[config.mk]
export PLATFORM = ihp-sg13g2
export DESIGN_NAME = layer_sequencer
export DESIGN_NICKNAME = d
export VERILOG_FILES = /design/src/rtl/bsn_ctrl_pkg.sv /design/src/rtl/layer_weight_bank.sv /design/src/rtl/layer_sequencer.sv
export SDC_FILE = /design/constraint.sdc
export NUM_CORES = 1
export LEC_CHECK = 0
export BUFFER_PORTS_ARGS = -buffer_cell sg13g2_buf_2
export CAP_MARGIN = 20
export CORE_MARGIN = 18
export CORE_UTILIZATION = 56
export CTS_BUF_LIST = sg13g2_buf_4
export DETAILED_ROUTE_END_ITERATION = 10
export PLACE_DENSITY_LB_ADDON = 0.15
export SYNTH_ARGS = -nofsm -noshare
export SYNTH_HDL_FRONTEND = slang
export SYNTH_HIERARCHICAL = 1
export SYNTH_SLANG_ARGS = --single-unit
[constraint.sdc]
create_clock -name clk -period 1.9 [get_ports clk]
set_clock_uncertainty 0.2 [all_clocks]
set_input_delay 0.38 -clock clk [delete_from_list [all_inputs] [get_ports clk]]
set_output_delay 0.38 -clock clk [all_outputs]
set_load 0.02 [all_outputs]
[src/rtl/bsn_ctrl_pkg.sv]
// Shared types and helpers for the bitstream-network control blocks.
package bsn_ctrl_pkg;

    typedef enum logic [1:0] {IDLE, FLUSH, RUN, DONE} seq_state_t;

    // Counter width able to hold 0..len inclusive.
    function automatic int cnt_width(input int len);
        return $clog2(len + 1);
    endfunction

endpackage

[src/rtl/layer_weight_bank.sv]
// Per-element writable weight register bank with address range check.
module layer_weight_bank
    import bsn_ctrl_pkg::*;
#(
    parameter int INPUT_SIZE   = 2,
    parameter int NEURON_COUNT = 2,
    parameter int WEIGHT_LEN   = 16,
    localparam int NW = (NEURON_COUNT > 1) ? $clog2(NEURON_COUNT) : 1,
    localparam int IW = (INPUT_SIZE > 1) ? $clog2(INPUT_SIZE) : 1
)(
    input  logic                  clk,
    input  logic                  rst,
    input  logic                  wr_en,
    input  logic                  wr_allow,
    input  logic [NW-1:0]         wr_neuron,
    input  logic [IW-1:0]         wr_input,
    input  logic [WEIGHT_LEN-1:0] wr_data,
    output logic                  wr_ok,
    output logic [NEURON_COUNT-1:0][INPUT_SIZE-1:0][WEIGHT_LEN-1:0] weights
);

    // Address fields may be wider than the array when counts are not powers of two.
    assign wr_ok = (int'(wr_neuron) < NEURON_COUNT) && (int'(wr_input) < INPUT_SIZE);

    always_ff @(posedge clk) begin
        if (rst)
            weights <= '0;
        else if (wr_en && wr_allow && wr_ok)
            weights[wr_neuron][wr_input] <= wr_data;
    end

endmodule

[src/rtl/layer_sequencer.sv]
// Run controller for one bitstream layer: weight bank, flush/run/done FSM, per-neuron ones counters.
module layer_sequencer
    import bsn_ctrl_pkg::*;
#(
    parameter int INPUT_SIZE   = 2,
    parameter int NEURON_COUNT = 2,
    parameter int WEIGHT_LEN   = 16,
    parameter int STREAM_LEN   = 256,
    parameter int WARMUP       = 2,
    parameter int FLUSH_LEN    = 2,
    localparam int CNT_W = cnt_width(STREAM_LEN),
    localparam int NW = (NEURON_COUNT > 1) ? $clog2(NEURON_COUNT) : 1,
    localparam int IW = (INPUT_SIZE > 1) ? $clog2(INPUT_SIZE) : 1
)(
    input  logic                    clk,
    input  logic                    rst,
    input  logic                    start,
    output logic                    busy,
    input  logic                    wr_en,
    input  logic [NW-1:0]           wr_neuron,
    input  logic [IW-1:0]           wr_input,
    input  logic [WEIGHT_LEN-1:0]   wr_data,
    output logic                    wr_err,
    output logic                    layer_n_rst,
    output logic [NEURON_COUNT-1:0][INPUT_SIZE-1:0][WEIGHT_LEN-1:0] layer_weights,
    input  logic [NEURON_COUNT-1:0] layer_output,
    output logic [NEURON_COUNT-1:0][CNT_W-1:0] result_count,
    output logic                    result_valid,
    input  logic                    result_ready
);

    localparam int RUN_LEN = WARMUP + STREAM_LEN;
    localparam int PH_MAX  = (RUN_LEN > FLUSH_LEN) ? RUN_LEN : FLUSH_LEN;
    localparam int PH_W    = $clog2(PH_MAX + 1);

    seq_state_t      state, state_n;
    logic [PH_W-1:0] phase;
    logic            wr_allow, wr_ok, counting, clr;
    logic [CNT_W-1:0] cnt [NEURON_COUNT];

    assign wr_allow = (state == IDLE) || (state == DONE);
    assign clr      = (state == IDLE) && start;
    assign counting = (state == RUN) && (int'(phase) >= WARMUP);

    layer_weight_bank #(
        .INPUT_SIZE  (INPUT_SIZE),
        .NEURON_COUNT(NEURON_COUNT),
        .WEIGHT_LEN  (WEIGHT_LEN)
    ) u_bank (
        .clk      (clk),
        .rst      (rst),
        .wr_en    (wr_en),
        .wr_allow (wr_allow),
        .wr_neuron(wr_neuron),
        .wr_input (wr_input),
        .wr_data  (wr_data),
        .wr_ok    (wr_ok),
        .weights  (layer_weights)
    );

    always_comb begin
        state_n = state;
        case (state)
            IDLE:    if (start) state_n = FLUSH;
            FLUSH:   if (phase == PH_W'(FLUSH_LEN - 1)) state_n = RUN;
            RUN:     if (phase == PH_W'(RUN_LEN - 1)) state_n = DONE;
            DONE:    if (result_ready) state_n = IDLE;
            default: state_n = IDLE;
        endcase
    end

    // Outputs are decoded from the next state so they line up with the state register.
    always_ff @(posedge clk) begin
        if (rst) begin
            state        <= IDLE;
            phase        <= '0;
            busy         <= 1'b0;
            layer_n_rst  <= 1'b0;
            result_valid <= 1'b0;
            wr_err       <= 1'b0;
        end else begin
            state        <= state_n;
            phase        <= (state_n != state || state == IDLE || state == DONE) ? '0 : phase + 1'b1;
            busy         <= (state_n != IDLE);
            layer_n_rst  <= (state_n == RUN);
            result_valid <= (state_n == DONE);
            wr_err       <= wr_en && !(wr_allow && wr_ok);
        end
    end

    for (genvar g = 0; g < NEURON_COUNT; g++) begin : g_cnt
        always_ff @(posedge clk) begin
            if (rst || clr)
                cnt[g] <= '0;
            else if (counting && layer_output[g])
                cnt[g] <= cnt[g] + 1'b1;
        end
        assign result_count[g] = cnt[g];
    end

endmodule

==> results of run 1 <==
==> cell type report <==
class	instances	area, um^2	area share (%)
tie	98	711	6.84
multi-input combinational	299	3310	31.8
clock buffer	17	247	2.37
clock inverter	15	81.6	0.785
inverter	7	39.9	0.384
timing repair buffer	146	1270	12.2
sequential	97	4750	45.7
==> layer usage <==
layer   vias up  share of wire [%]
Metal2     1605                 54
Metal4        0                2.3
Metal3       55                 43
Metal1     1933                  -
Metal5        -                  0
==> worst max path at each step <==
stage,depth (start not counted),startpoint,slack (ns),to
5_1_grt,5,state[1]$_SDFF_PP0_,0.14,u_bank/weights[26]$_SDFFE_PP0P_
2_1_floorplan,5,state[1]$_SDFF_PP0_,0.51,u_bank/weights[21]$_SDFFE_PP0P_
3_3_place_gp,5,state[1]$_SDFF_PP0_,0.37,u_bank/weights[26]$_SDFFE_PP0P_
4_1_cts,5,state[1]$_SDFF_PP0_,0.27,u_bank/weights[24]$_SDFFE_PP0P_
6_report,5,state[1]$_SDFF_PP0_,0.26,u_bank/weights[24]$_SDFFE_PP0P_
3_5_place_dp,5,state[1]$_SDFF_PP0_,0.30,u_bank/weights[26]$_SDFFE_PP0P_
==> report_power, final <==
part           switching, mW  total (mW)  internal [mW]
Combinational          0.154       0.268          0.114
Clock                  0.459       0.810          0.351
Sequential            0.0215        2.84           2.82
==> Yosys cell counts, types with 2 or more instances <==
cell type and number:
a21oi_1 38, a221oi_1 2, and2_1 6, and4_1 4, buf_1 12, buf_2 6, buf_4 4, buf_8 5
dfrbpq_1 97, inv_1 6, mux2_1 42, mux2_2 6, nand2_1 43, nand2b_1 6, nand3_1 10, nand3b_1 6
nand4_1 8, nor2_1 3, nor2_2 8, nor2b_1 65, nor4_1 2, o21ai_1 18, or3_1 11, or4_1 4
tiehi 2, xnor2_1 2, xor2_1 6
==> logic make-up after synthesis <==
group,Yosys count,share of synthesized area [%]
compound gates,60,6.65
mux,48,10.5
flops,97,56.4
other cells,2,0.172
xor+xnor,8,1.38
simple gates,183,20.7
buf+inv,34,4.24
==> state kept, by name (all words and copies together) (netlist names) <==
name and flops:
u_bank/weights 64, cnt 18, phase 9, state 2
busy 1, layer_n_rst 1, result_valid 1, wr_err 1
==> worst min-delay path, cell delays in order <==
cell and delay [ns]:
buf_2 0.06, nand2_1 0.03, a21oi_1 0.05
==> metrics.txt, run 1 <==
outcome finished with violations; failing checks fanout limit; Final Util 70.3%; grt total ovfl 0; routed length on Metal4 362 um; Die W 159 um; Ports roughly 110; Final #Nets ~690; Core ar. 0.0148 mm^2; CTS H-tree lvls 4; minimum clock period after layout 1.64 ns; Final setup viols 0; CP max-delay cell buf_1; RSZ-0062 raised after global routing no; Worst Hold Depth 3; WP data arrival between 1.5 and 2 ns; initial core utilization 56.9%; WL per Instance roughly 23 um; Metal3 wire len 6870 um; main area contributors after synthesis dfrbpq_1 56%, mux2_1 9.0%, nor2b_1 7.0%; Worst EP required around 1.9 ns; GRT Total Usage 8.84%; FF-to-FF End u_bank/weights[24]$_SDFFE_PP0P_; CTS max path bufs 2; Cell Area, Synth 0.00843 mm^2; Pre-antenna DRT Iters 4; grt Metal4 use 0.429%; Worst path max stage delay between 0.2 and 0.3 ns; CTS Buf Count 17; Critical R2R Launch state[1]$_SDFF_PP0_; FF-to-FF path depth 5; Rows 32; Root Driver buf_4; Tapcell Cnt 0; first-pass GRT wire length ~26,000 um; peak supply drop 7.26 mV; final worst setup slack 0.263 ns; sequential cell area fraction in the yosys report 56.4%; most frequent cells in the layout 115 x buf_2, 98 x tiehi, 97 x dfrbpq_1; dominant synthesized flop cell dfrbpq_1; WL Metal2 8620 um; Yosys top cell by area dfrbpq_1; drt total wl about 16,000 um; post-CTS sizing 0; worst slack, placed 0.296 ns; Post-Synthesis Cells 432; Worst Hold Slack between 0.06 and 0.07 ns; Die Span Y 159 um; CP bufs+invs 1; post-CTS setup buffer count 0; Metal2 global-route usage 22.6%; fin. max-slew vios 0; leak pwr 322 nW; worst skew pair latency approximately 0.29 ns; Placer Congestion roughly 0.54; Metal3 GRT Util 13.5%; total count of hold-check failures in the final report 0; Tot Pwr 3.92 mW; CP Class reg -> reg; worst slew pin tran 0.305 ns; Hold Path Sink u_bank/weights[53]$_SDFFE_PP0P_; placed insts 647; Vias 3,593; Synth Warn # 4; IO buf count 110; initial antenna violation count 0; top cell type's share of synthesized area 56.4%; CP startpoint kind flip-flop; Seq cells post-synth 97; vias per cell 5.29; Max Fclk a little over 600 MHz; crit-path max FO 8; GRT busiest layer Metal2; HPWL after DPL 12,600 um; final antenna-violating net count 0; max-fanout violation count 1; CTS tree built; R2R setup slack 0.26 ns; relative slew slack 87.8%; vias in the first global route 3,813; area delta synth->final 23.4%; Fill cells 724; CTS hold repair buffers 0; unique cell type count in the Yosys netlist 37; placed inst area 0.0101 mm^2; 1st-iter DRT viols around 160; Hold Crit Start wr_data[5]; setup TNS 0 ns; Residual DRC 0; ANT cells 0; delay-heaviest family, CP buffers and inverters; Cell Count, Final, Fillers Out 679; area of the die 0.0252 mm^2; syn avg cell area 19.5 um^2; CTS sink cnt slightly below 100; Cell Chain, Critical Path xnor2_1 -> nand2_2 -> nor3_2 -> buf_1 -> mux2_1; Final period util ~86%; share of layout cells above drive strength 1 22.4%; pin count of the biggest net entering global routing 17; Setup crit end kind flip-flop; most common cell after layout, fill and taps aside buf_2; hold crit path type in -> reg; max_cap viols 0; Cell Pwr Density approximately 380 mW/mm^2; final instance area 0.0104 mm^2; Worst-path clk slew 0.05 ns
Power figures use the tool's default switching activity.
==> run 2, diff against run 1 <==
--- a/config.mk
+++ b/config.mk
@@ -7,8 +7,10 @@
 export LEC_CHECK = 0
 export BUFFER_PORTS_ARGS = -buffer_cell sg13g2_buf_2
 export CAP_MARGIN = 20
+export CELL_PAD_IN_SITES_DETAIL_PLACEMENT = 1
+export CELL_PAD_IN_SITES_GLOBAL_PLACEMENT = 1
 export CORE_MARGIN = 18
-export CORE_UTILIZATION = 56
+export CORE_UTILIZATION = 45
 export CTS_BUF_LIST = sg13g2_buf_4
 export DETAILED_ROUTE_END_ITERATION = 10
 export PLACE_DENSITY_LB_ADDON = 0.15
==> run 2 against run 1 <==
Worst setup slack got worse by 0.077 ns. Cell count is 0.29% higher. Non-clock buffer count grew 2. Global-route usage decreased by 0.86 points. Largest power group unchanged. Utilization is 12 points lower. Combinational power increased by 2%. Highest routed layer unchanged. The run still ends with fanout limit unresolved. Sequential cell count unchanged. First-iteration DRC count increased by 4.9%.
==> metrics.txt, run 2 (same netlist as run 1, synthesis figures left out) <==
outcome finished with violations; failing checks fanout limit; total count of hold-check failures in the final report 0; Setup crit end kind flip-flop; drt total wl roughly 18,000 um; most frequent cells in the layout 112 x buf_2, 98 x tiehi, 97 x dfrbpq_1; hold crit path type in -> reg; initial antenna violation count 0; area of the die 0.0299 mm^2; Residual DRC 0; Vias 3,598; crit-path max FO 8; CP Class reg -> reg; vias per cell approximately 5.3; relative slew slack 81.1%; max FFs per register 64; combinational share of power 7.0%; Clk pwr share 20.9%; ANT cells 0; WL per Instance 25.8 um; 1st-iter DRT viols 170; CTS H-tree lvls 4; Placer Congestion between 0.5 and 0.6; post-CTS sizing 0; Pre-antenna DRT Iters 5; initial core utilization a little under half; WP data arrival 1.69 ns; Internal Power 3.28 mW; leading registers by flop count u_bank/weights (64), cnt (18), phase (9); Fill cells 1,213; CTS hold repair buffers 0; placed insts ~650; first-pass GRT wire length between 20,000 and 30,000 um; Metal3 wire len 7680 um; GRT Total Usage 7.97%; area delta synth->final 23.8%; CTS tree built; fin. max-slew vios 0; Final period util 90.2%; CTS max path bufs 2; Root Driver buf_4; net switching power about 0.65 mW; worst slew pin tran 0.473 ns; Max Fclk 583 MHz; Seq. cell area 0.00475 mm^2; share of layout cells above drive strength 1 22.2%; Sw Share between 10% and 20%; leak pwr 456 nW; worst skew pair latency 0.29 ns; Final Util between 50 and 60%; max_cap viols 0; Cell Count, Final, Fillers Out 681; routed length on Metal4 33 um; Top reg by flops u_bank/weights; worst slack, placed 0.226 ns; Cell Pwr Density 377 mW/mm^2; Die Span Y 173 um; post-CTS setup buffer count 0; Rows 35; Final #Nets slightly below 700; Worst-path clk slew 0.05 ns; Tapcell Cnt 0; Final setup viols 0; grt total ovfl 0; CTS Buf Count 17; Worst EP required between 1.5 and 2 ns; peak supply drop ~2.9 mV; Max Used Layer Metal4; most common cell after layout, fill and taps aside buf_2; Ports 111; RSZ-0062 raised after global routing no; final worst setup slack 0.186 ns; CTS sink cnt 97; multi-input logic area 0.00331 mm^2; vias in the first global route 4,042; CP startpoint kind flip-flop; setup TNS 0 ns; max-fanout violation count 1; sequential share of power slightly above 70%; Die W 173 um; final antenna-violating net count 0; minimum clock period after layout 1.71 ns; HPWL after DPL 14,000 um; WL Metal2 9840 um; pin count of the biggest net entering global routing 17; IO buf count 110; Core ar. 0.0180 mm^2
==> run 2: cell types whose count changed in the layout (fill, tap and decap cells not counted), sizes merged <==
cell / previous run / this run
buf: 163 / 165
==> run 2: layout make-up <==
class	instances	area share [%]
Inverter	7	0.382
Multi-Input combinational cell	299	31.7
Tie cell	98	6.81
Clock buffer	17	2.36
Clock inverter	15	0.782
Timing Repair Buffer	148	12.5
Sequential cell	97	45.5
==> run 2: final timing paths <==
path | end | slack, ns | startpoint | cells after the start
max | u_bank/weights[39]$_SDFFE_PP0P_ | 0.19 | state[1]$_SDFF_PP0_ | 4
min | u_bank/weights[62]$_SDFFE_PP0P_ | 0.07 | wr_data[14] | 3
min reg2reg | u_bank/weights[62]$_SDFFE_PP0P_ | 0.10 | u_bank/weights[62]$_SDFFE_PP0P_ | 2
max reg2reg | u_bank/weights[39]$_SDFFE_PP0P_ | 0.19 | state[1]$_SDFF_PP0_ | 4
==> run 2: per-stage QoR <==
step                      cell area (um^2)  hold slack (ns)  total power [mW]
after floorplan                       9130           0.0865              3.05
after global placement               10100           0.0841              3.14
after detailed placement             10100           0.0906              3.15
after CTS                            10400           0.0500              3.96
after global routing                 10400           0.0374              4.07
final                                10400           0.0654              3.93
==> run 2: power groups by stage <==
| stage | clock (mW) | sequential, mW | combinational, mW |
|---|---|---|---|
| 6_report | 0.824 | 2.84 | 0.274 |
| 5_1_grt | 0.930 | 2.84 | 0.300 |
| 4_1_cts | 0.856 | 2.84 | 0.273 |
| 3_5_place_dp | 0 | 2.88 | 0.271 |
| 3_3_place_gp | 0 | 2.88 | 0.265 |
| 2_1_floorplan | 0 | 2.90 | 0.150 |
==> run 2: critical path, stage by stage, from the launching register on <==
cell      delay [ns]
dfrbpq_1        0.28
xnor2_1         0.27
nand4_1         0.49
buf_4           0.22
mux2_1          0.14
==> run 2: metal layers <==
metal	global-route usage, %	up-vias
Metal1	-	1941
Metal3	12.5	12
Metal4	0	0
Metal2	20.3	1645
Metal5	0	-
==> run 3, diff against run 2 <==
--- a/config.mk
+++ b/config.mk
@@ -10,10 +10,10 @@
 export CELL_PAD_IN_SITES_DETAIL_PLACEMENT = 1
 export CELL_PAD_IN_SITES_GLOBAL_PLACEMENT = 1
 export CORE_MARGIN = 18
-export CORE_UTILIZATION = 45
-export CTS_BUF_LIST = sg13g2_buf_4
+export CORE_UTILIZATION = 44
+export CTS_BUF_LIST = sg13g2_buf_16
 export DETAILED_ROUTE_END_ITERATION = 10
-export PLACE_DENSITY_LB_ADDON = 0.15
+export PLACE_DENSITY_LB_ADDON = 0.2
 export SYNTH_ARGS = -nofsm -noshare
 export SYNTH_HDL_FRONTEND = slang
 export SYNTH_HIERARCHICAL = 1
==> run 3 against run 2 <==
The flow still finishes with violations (fanout limit). Sequential cell count unchanged. Total power up 29%. Sequential share of layout area decreased by 2.0 points. Design area grew 4.5%. Routed wire length down 1.3%. Clock power is 140% higher. Largest power group unchanged. Highest routed layer unchanged.
==> metrics.txt, run 3 (same netlist as run 1, synthesis figures left out) <==
failing checks fanout limit; Internal Power 4.26 mW; Max Fclk 630 MHz; Critical R2R Launch state[1]$_SDFF_PP0_; max-fanout violation count 1; CTS hold repair buffers 0; setup TNS 0 ns; most common cell after layout, fill and taps aside buf_2; HPWL after DPL approximately 14,000 um; Pre-antenna DRT Iters 4; Die Span Y 174 um; Root Driver buf_16; max_cap viols 0; 1st-iter DRT viols 112; max FFs per register 64; Worst-path clk slew 0.03 ns; Tapcell Cnt 0; Setup crit end kind flip-flop; Ports 111; Placer Congestion 0.560; vias per cell 5.28; most frequent cells in the layout 112 x buf_2, 98 x tiehi, 97 x dfrbpq_1; CTS sink cnt 97; drt total wl 17,300 um; Metal3 wire len 7550 um; post-CTS sizing 0; CP Class reg -> reg; WL per Instance 25.6 um; Hold Crit Start u_bank/weights[62]$_SDFFE_PP0P_; Core ar. roughly 0.019 mm^2; net switching power ~0.82 mW; WP data arrival approximately 1.5 ns; outcome finished with violations; Vias 3,572; Top reg by flops u_bank/weights; Cell Pwr Density about 470 mW/mm^2; CTS H-tree lvls 4; initial core utilization 45.0%; Residual DRC 0; CP startpoint kind flip-flop; GRT Total Usage 7.87%; crit-path max FO 8; peak supply drop around 13 mV; RSZ-0062 raised after global routing no; final antenna-violating net count 0; relative slew slack between 80% and 90%; CTS tree built; leak pwr 489 nW; total count of hold-check failures in the final report 0; Die W 174 um; Fill cells 1,222; vias in the first global route around 3,900; Final Util 58.2%; Final #Nets 688; fin. max-slew vios 0; sequential share of power a little under three fifths; leading registers by flop count u_bank/weights (64), cnt (18), phase (9); hold crit path type reg -> reg; CTS Buf Count 17; area of the die 0.0304 mm^2; minimum clock period after layout 1.59 ns; Final setup viols 0; first-pass GRT wire length 27,000 um; grt total ovfl 0; Clk pwr share 38.4%; worst slew pin tran 0.320 ns; Tot Pwr 5.08 mW; Final period util 83.6%; CTS max path bufs 2; combinational share of power 5.3%; pin count of the biggest net entering global routing 17; worst skew pair latency between 0.2 and 0.25 ns; Rows 36; initial antenna violation count 0; Worst EP required 1.79 ns; IO buf count 110; routed length on Metal4 25 um; crit path from state[1]$_SDFF_PP0_; multi-input logic area about 0.0033 mm^2; post-CTS setup buffer count 0; WL Metal2 9750 um; Sw Share 16.1%; share of layout cells above drive strength 1 22.2%; ANT cells 0; area delta synth->final 29.4%; Seq. cell area 0.00475 mm^2
==> run 3: cell types whose count changed in the layout (fill, tap and decap cells not counted), sizes merged <==
cell	previous run	this run
buf	165	160
==> run 3: cell type report <==
cell class,instances,share of cell area [%]
clock inverters,15,0.748
inverters,7,0.366
multi-input cells,299,30.3
repair buffers,143,11.4
tie cells,98,6.52
flip-flops and latches,97,43.6
clock buffers,17,7.07
==> run 3: per-stage QoR <==
step | setup WS [ns] | hold WS (ns) | cells | cell area (um^2)
after floorplan | 0.506 | 0.0865 | 528 | 9130
after global placement | 0.372 | 0.0869 | 644 | 10100
after detailed placement | 0.314 | 0.0950 | 644 | 10100
after CTS | 0.299 | 0.103 | 676 | 10900
after global routing | 0.182 | 0.100 | 676 | 10900
final | 0.312 | 0.0948 | 676 | 10900
==> run 3: final timing paths <==
check / slack, ns / end / depth (start not counted)
setup / recovery: 0.31 / u_bank/weights[50]$_SDFFE_PP0P_ / 5
hold / removal: 0.09 / u_bank/weights[62]$_SDFFE_PP0P_ / 2
setup reg to reg: 0.31 / u_bank/weights[50]$_SDFFE_PP0P_ / 5
hold reg to reg: 0.09 / u_bank/weights[62]$_SDFFE_PP0P_ / 2
==> run 3: power groups by stage <==
| stage | Clock (mW) | Sequential (mW) | Combinational, mW |
|---|---|---|---|
| floorplan | 0 | 2.90 | 0.150 |
| global placement | 0 | 2.88 | 0.261 |
| detailed placement | 0 | 2.88 | 0.268 |
| CTS | 1.99 | 2.86 | 0.270 |
| global route | 2.07 | 2.86 | 0.297 |
| finish | 1.95 | 2.86 | 0.270 |
==> run 3: critical path: stages (launching register included) <==
cell and delay (ns):
dfrbpq_1 0.27, xnor2_1 0.27, nand4_1 0.36, buf_1 0.22, nand2_1 0.09, a21oi_1 0.07
==> run 3: per-layer routing <==
layer / up-vias / share of wire (%) / global-route usage [%]
Metal1: 1936 / - / -
Metal2: 1628 / 56 / 20.6
Metal3: 8 / 44 / 11.9
Metal4: 0 / 0.14 / 0
Metal5: - / 0 / 0
